`config.mk`:
```
export PLATFORM = asap7
export DESIGN_NAME = pc_ir_unit_flat
export DESIGN_NICKNAME = d
export VERILOG_FILES = /design/src/rtl/pc_ir_unit_if.sv /design/src/rtl/pc_ir_unit.sv /design/src/flat_wrapper.sv
export SDC_FILE = /design/constraint.sdc
export NUM_CORES = 1
export LEC_CHECK = 0
export BUFFER_PORTS_ARGS = -buffer_cell BUFx3_ASAP7_75t_R
export CAP_MARGIN = 20
export CORE_MARGIN = 1.5
export CORE_UTILIZATION = 47
export CORNER = BC
export CTS_CLUSTER_SIZE = 30
export DETAILED_ROUTE_END_ITERATION = 10
export GPL_TIMING_DRIVEN = 0
export PLACE_DENSITY_LB_ADDON = 0.25
export SYNTH_ARGS = -nofsm -noshare
export SYNTH_HDL_FRONTEND = slang
export SYNTH_SLANG_ARGS = --single-unit
```
`constraint.sdc`:
```
# times in ps, capacitances in fF
create_clock -name clk -period 170 [get_ports clk]
set_input_delay 25.5 -clock clk [delete_from_list [all_inputs] [get_ports clk]]
set_output_delay 25.5 -clock clk [all_outputs]
set_load 2 [all_outputs]
```
`src/rtl/pc_ir_unit_if.sv`:
```
// Opcode type for the VeriRISC fetch datapath and the strobe/status bundle between controller and PC/IR unit.
// The master side is the controller (drives strobes and read data); the slave side is pc_ir_unit.
package pc_ir_pkg;
  localparam int OPWIDTH = 3;

  typedef enum logic [OPWIDTH-1:0] {
    OP_HLT = 3'd0,
    OP_SKZ = 3'd1,
    OP_ADD = 3'd2,
    OP_AND = 3'd3,
    OP_XOR = 3'd4,
    OP_LDA = 3'd5,
    OP_STO = 3'd6,
    OP_JMP = 3'd7
  } opcode_t;
endpackage

interface pc_ir_unit_if #(
  parameter int AWIDTH = 5,
  parameter int DWIDTH = 8
);
  logic                inc_pc;
  logic                load_pc;
  logic                load_ir;
  logic                halt;
  logic                resume;
  logic [DWIDTH-1:0]   mem_rdata;
  pc_ir_pkg::opcode_t  opcode;
  logic [AWIDTH-1:0]   ir_addr;
  logic [AWIDTH-1:0]   pc;
  logic [AWIDTH-1:0]   mem_addr;
  logic                fetch;
  logic [2:0]          phase;
  logic                halted;

  modport master (
    output inc_pc, load_pc, load_ir, halt, resume, mem_rdata,
    input  opcode, ir_addr, pc, mem_addr, fetch, phase, halted
  );

  modport slave (
    input  inc_pc, load_pc, load_ir, halt, resume, mem_rdata,
    output opcode, ir_addr, pc, mem_addr, fetch, phase, halted
  );
endinterface

```
`src/rtl/pc_ir_unit.sv`:
```
// VeriRISC fetch datapath: PC, IR, memory address mux, 8-phase counter and sticky halt/resume.
// Strobes act at the next rising edge, mem_addr is combinational; no backpressure, strobes are simply ignored while halted.
module pc_ir_unit #(
  parameter int AWIDTH = 5,
  parameter int DWIDTH = 8
) (
  input logic         clk,
  input logic         rst,
  pc_ir_unit_if.slave bus
);

  typedef enum logic [1:0] {
    ST_RUN       = 2'd0,
    ST_HALT      = 2'd1,
    ST_HALT_PEND = 2'd2
  } run_state_t;

  run_state_t        state_q, state_d;
  logic [AWIDTH-1:0] pc_q, pc_d;
  logic [DWIDTH-1:0] ir_q, ir_d;
  logic [2:0]        phase_q, phase_d;

  logic              halted;
  logic              last_phase;
  logic              fetch;
  logic [AWIDTH-1:0] ir_addr;

  assign halted     = (state_q != ST_RUN);
  assign last_phase = (phase_q == 3'd7);
  assign fetch      = ~phase_q[2];
  assign ir_addr    = ir_q[AWIDTH-1:0];

  // Halt state machine. A resume pulse only arms release; the actual release
  // waits for the phase-7 edge so execution restarts at INST_ADDR.
  always_comb begin
    state_d = state_q;
    case (state_q)
      ST_RUN: begin
        if (bus.halt) state_d = ST_HALT;
      end
      ST_HALT: begin
        if (bus.resume && !bus.halt) state_d = ST_HALT_PEND;
      end
      ST_HALT_PEND: begin
        if (last_phase) state_d = ST_RUN;
      end
      default: state_d = ST_RUN;
    endcase
  end

  // Datapath; strobes seen on the halting edge still take effect.
  always_comb begin
    phase_d = phase_q + 3'd1;
    pc_d    = pc_q;
    ir_d    = ir_q;
    if (!halted) begin
      if (bus.load_pc) begin
        pc_d = ir_addr;
      end else if (bus.inc_pc) begin
        pc_d = pc_q + AWIDTH'(1);
      end
      if (bus.load_ir) begin
        ir_d = bus.mem_rdata;
      end
    end
  end

  always_ff @(posedge clk) begin
    if (rst) begin
      state_q <= ST_RUN;
      pc_q    <= '0;
      ir_q    <= '0;
      phase_q <= '0;
    end else begin
      state_q <= state_d;
      pc_q    <= pc_d;
      ir_q    <= ir_d;
      phase_q <= phase_d;
    end
  end

  assign bus.opcode   = pc_ir_pkg::opcode_t'(ir_q[DWIDTH-1:AWIDTH]);
  assign bus.ir_addr  = ir_addr;
  assign bus.pc       = pc_q;
  assign bus.mem_addr = fetch ? pc_q : ir_addr;
  assign bus.fetch    = fetch;
  assign bus.phase    = phase_q;
  assign bus.halted   = halted;

endmodule
```
`src/flat_wrapper.sv`:
```
// flat-port wrapper written by rule: the top's interface ports become plain ports
module pc_ir_unit_flat 
#(
  parameter int AWIDTH = 5,
  parameter int DWIDTH = 8
)
  (clk, rst, bus_inc_pc, bus_load_pc, bus_load_ir, bus_halt, bus_resume, bus_mem_rdata, bus_opcode, bus_ir_addr, bus_pc, bus_mem_addr, bus_fetch, bus_phase, bus_halted);
  pc_ir_unit_if #(.AWIDTH(AWIDTH), .DWIDTH(DWIDTH)) bus_i ();
  input logic clk;
  input logic rst;
  input wire logic [$bits(bus_i.inc_pc)-1:0] bus_inc_pc;
  input wire logic [$bits(bus_i.load_pc)-1:0] bus_load_pc;
  input wire logic [$bits(bus_i.load_ir)-1:0] bus_load_ir;
  input wire logic [$bits(bus_i.halt)-1:0] bus_halt;
  input wire logic [$bits(bus_i.resume)-1:0] bus_resume;
  input wire logic [$bits(bus_i.mem_rdata)-1:0] bus_mem_rdata;
  output wire logic [$bits(bus_i.opcode)-1:0] bus_opcode;
  output wire logic [$bits(bus_i.ir_addr)-1:0] bus_ir_addr;
  output wire logic [$bits(bus_i.pc)-1:0] bus_pc;
  output wire logic [$bits(bus_i.mem_addr)-1:0] bus_mem_addr;
  output wire logic [$bits(bus_i.fetch)-1:0] bus_fetch;
  output wire logic [$bits(bus_i.phase)-1:0] bus_phase;
  output wire logic [$bits(bus_i.halted)-1:0] bus_halted;
  assign bus_i.inc_pc = bus_inc_pc;
  assign bus_i.load_pc = bus_load_pc;
  assign bus_i.load_ir = bus_load_ir;
  assign bus_i.halt = bus_halt;
  assign bus_i.resume = bus_resume;
  assign bus_i.mem_rdata = bus_mem_rdata;
  assign bus_opcode = bus_i.opcode;
  assign bus_ir_addr = bus_i.ir_addr;
  assign bus_pc = bus_i.pc;
  assign bus_mem_addr = bus_i.mem_addr;
  assign bus_fetch = bus_i.fetch;
  assign bus_phase = bus_i.phase;
  assign bus_halted = bus_i.halted;
  pc_ir_unit #(.AWIDTH(AWIDTH), .DWIDTH(DWIDTH)) u_core (.clk(clk), .rst(rst), .bus(bus_i));
endmodule
```
==> metrics.txt <==
part of the Yosys area used for sequential elements=38.3%; ys async rst share=0%; pin slew with the least headroom to its limit=42.0 ps; Inst Count DP=190; Nets=176; CP endpoint kind=primary output; clock-pin transition on the worst setup and hold timing paths=25 ps; status=finished, final reports clean; Longest Clk Path Bufs=2; cell area power density=21600 nW/µm²; Setup WS pre-CTS=20.0 ps; top cells by area, synth=DFFHQNx1, AO21x1, OA211x2; CTS Sinks=18; CP Max Fanout=10; htree depth=1; final std cells w/o fill=198; leakage power=12.1 nW; Synth cell types=19; Setup-failing EPs final=0; share of post-route cells with drive strength above 1=45.6%; area leader, netlist=DFFHQNx1; max_cap viols=0; placed instance area=17.9 µm²; pin count of the biggest net entering global routing=11; synthesized instance count=117; Placeable Area=27.4 µm²; crit path DAT=140 ps; total gr overflow=0; Yosys reg bits=18; Syn-to-layout area delta=35.9%; DRT Pass-1 Iters=2; final instance area=18.6 µm²; HPWL after DPL=245 µm; Antenna Cells=0; Worst slew margin=86.9%; Critical Path RT=145 ps; Mean Syn Cell Area=0.117 µm²; Largest stage delay, worst path=45 ps; Final WS setup=4.17 ps; global-route wire length before repair=499 µm; hold crit path type=input pin to flip-flop; slowest CP cell=DFFHQNx1; CTS root buf=BUFx2; number of cell rows=19; Filler cells=170; critical-path cell list=BUFx6f, NAND2x1, OA21x2, BUFx3; VDD IR-drop max=10.4 mV; drt drc=0; vias in the first global route=1178; Die Y=8.40 µm; Setup CP Type=flip-flop to primary output; Ys Warns=1; final hold slack=6.25 ps; cell family with most CP delay=flip-flops; crit path buf inv count=2; Mapped Area=13.7 µm²; WL/cell=1.60 µm; final hold viol count=0; antenna viol nets, final=0; Inserted Clock Buffers=3; final WL=317 µm; DR vias=1164; net count after synthesis=132; GPL Wtd Cong=0.520; num ports=38; Die Wd=8.40 µm; DRT iter0 DRCs=13; GRT Resource Usage Total=5.56%; initial core utilization=49.9%; crit path launch type=flip-flop; commonest cells in the netlist=INVx1, DFFHQNx1, AO21x1, NAND2x1, OA211x2; Slew Viols, Final=0; share of the synthesized area in the top cell type=38.3%; most common cell in the netlist=INVx1; Post-synth top flop=DFFHQNx1; Via density=5.88; CTS tree=done; period utilization=97.5%; Final Skew=2.95 ps; fmax=6030 MHz; minimum clock period=166 ps; area of the die=70.5 µm²; port bufs=35; insertion delay of the later-clocked pin in the worst-skew pair=35 ps
[through the flow]
step	total power, W	setup TNS, ps	util (%)
floorplan	0.000270	0	-
global placement	0.000311	0	65.1
detailed placement	0.000312	0	65.1
CTS	0.000401	0	67.6
global route	0.000412	-0.381	67.8
finish	0.000402	0	67.8
[power by group]
part	leakage, nW	switching [W]	internal [W]
combinational	9.01	0.0000571	0.0000701
clock	0.217	0.0000543	0.0000381
sequential	2.91	0.00000803	0.000174
total	12.1	0.000119	0.000282
[layer usage]
| metal | GRT usage [%] | routed length, µm | vias up |
|---|---|---|---|
| M7 | 0 | 0 | - |
| M6 | 0 | 0 | 0 |
| M5 | 1.62 | 18 | 0 |
| M4 | 3.96 | 35 | 25 |
| M3 | 12.3 | 157 | 65 |
| M2 | 9.18 | 105 | 599 |
| M1 | - | - | 475 |
[registers in the layout, indices dropped and copies added, names as in the netlist]
register and cells:
u_core.ir_q 8, u_core.state_q 2, u_core.bus.phase 3, u_core.bus.pc 5
[cells in the final DEF, fill, tap and decap left out]
master,synthesis,final
AOI21x1,2,2
XOR2x2,1,1
BUFx2,3,6
OR4x1,1,1
AND3x1,6,6
OA211x2,10,10
OA21x2,9,9
NAND2x1,10,10
DFFHQNx1,18,18
AO32x1,1,1
BUFx4f,0,1
INVx1,22,22
OR3x1,5,5
OAI21x1,2,2
NOR2x1,3,3
AND4x1,1,1
BUFx6f,2,3
AO21x1,16,16
AND2x2,4,4
BUFx3,1,39
[logic make-up (layout without fill, tap and decap cells)]
group | count (synthesis) | count (layout) | share of synthesized area [%]
AOI/OAI and AO/OA | 40 | 40 | 29.7
buffers and inverters | 28 | 71 | 11.4
DFF | 18 | 18 | 38.3
and+or+nand+nor | 30 | 30 | 19.4
xor gates and xnor gates | 1 | 1 | 1.17
[repair_timing]
| item | CTS | global route |
|---|---|---|
| hold buffers | 1 | 0 |
| setup endpoints to repair | 6 | 6 |
| setup buffers | 3 | 1 |
| resized for setup | 1 | 2 |
| endpoints found under the hold margin | 2 | 0 |
[cell type report]
cell class	instances	area [µm²]	share of cell area, %
buffer	5	0.583	3.13
clock buffer	4	0.335	1.80
inverter	22	0.962	5.17
multi-input combinational	71	6.88	37.0
sequential	18	5.25	28.2
tap	38	1.11	5.96
timing repair buffer	40	3.48	18.7
[worst min-delay path, delay by kind of cell]
family                 cells  cell delay, ps
buffers and inverters      2              23
AOI/OAI and AO/OA          1               6
[final timing paths]
check	cells after the start	to	slack, ps	startpoint
setup reg to reg	6	u_core.bus.pc[2]$_SDFFE_PP0P_	14	u_core.state_q[0]$_SDFFE_PP0P_
hold / removal	3	u_core.bus.pc[1]$_SDFFE_PP0P_	6	rst
hold reg to reg	2	u_core.bus.pc[3]$_SDFFE_PP0P_	46	u_core.ir_q[3]$_SDFFE_PP0P_
setup / recovery	4	bus_mem_addr[1]	4	u_core.bus.phase[2]$_SDFF_PP0_
Power figures use the tool's default switching activity.
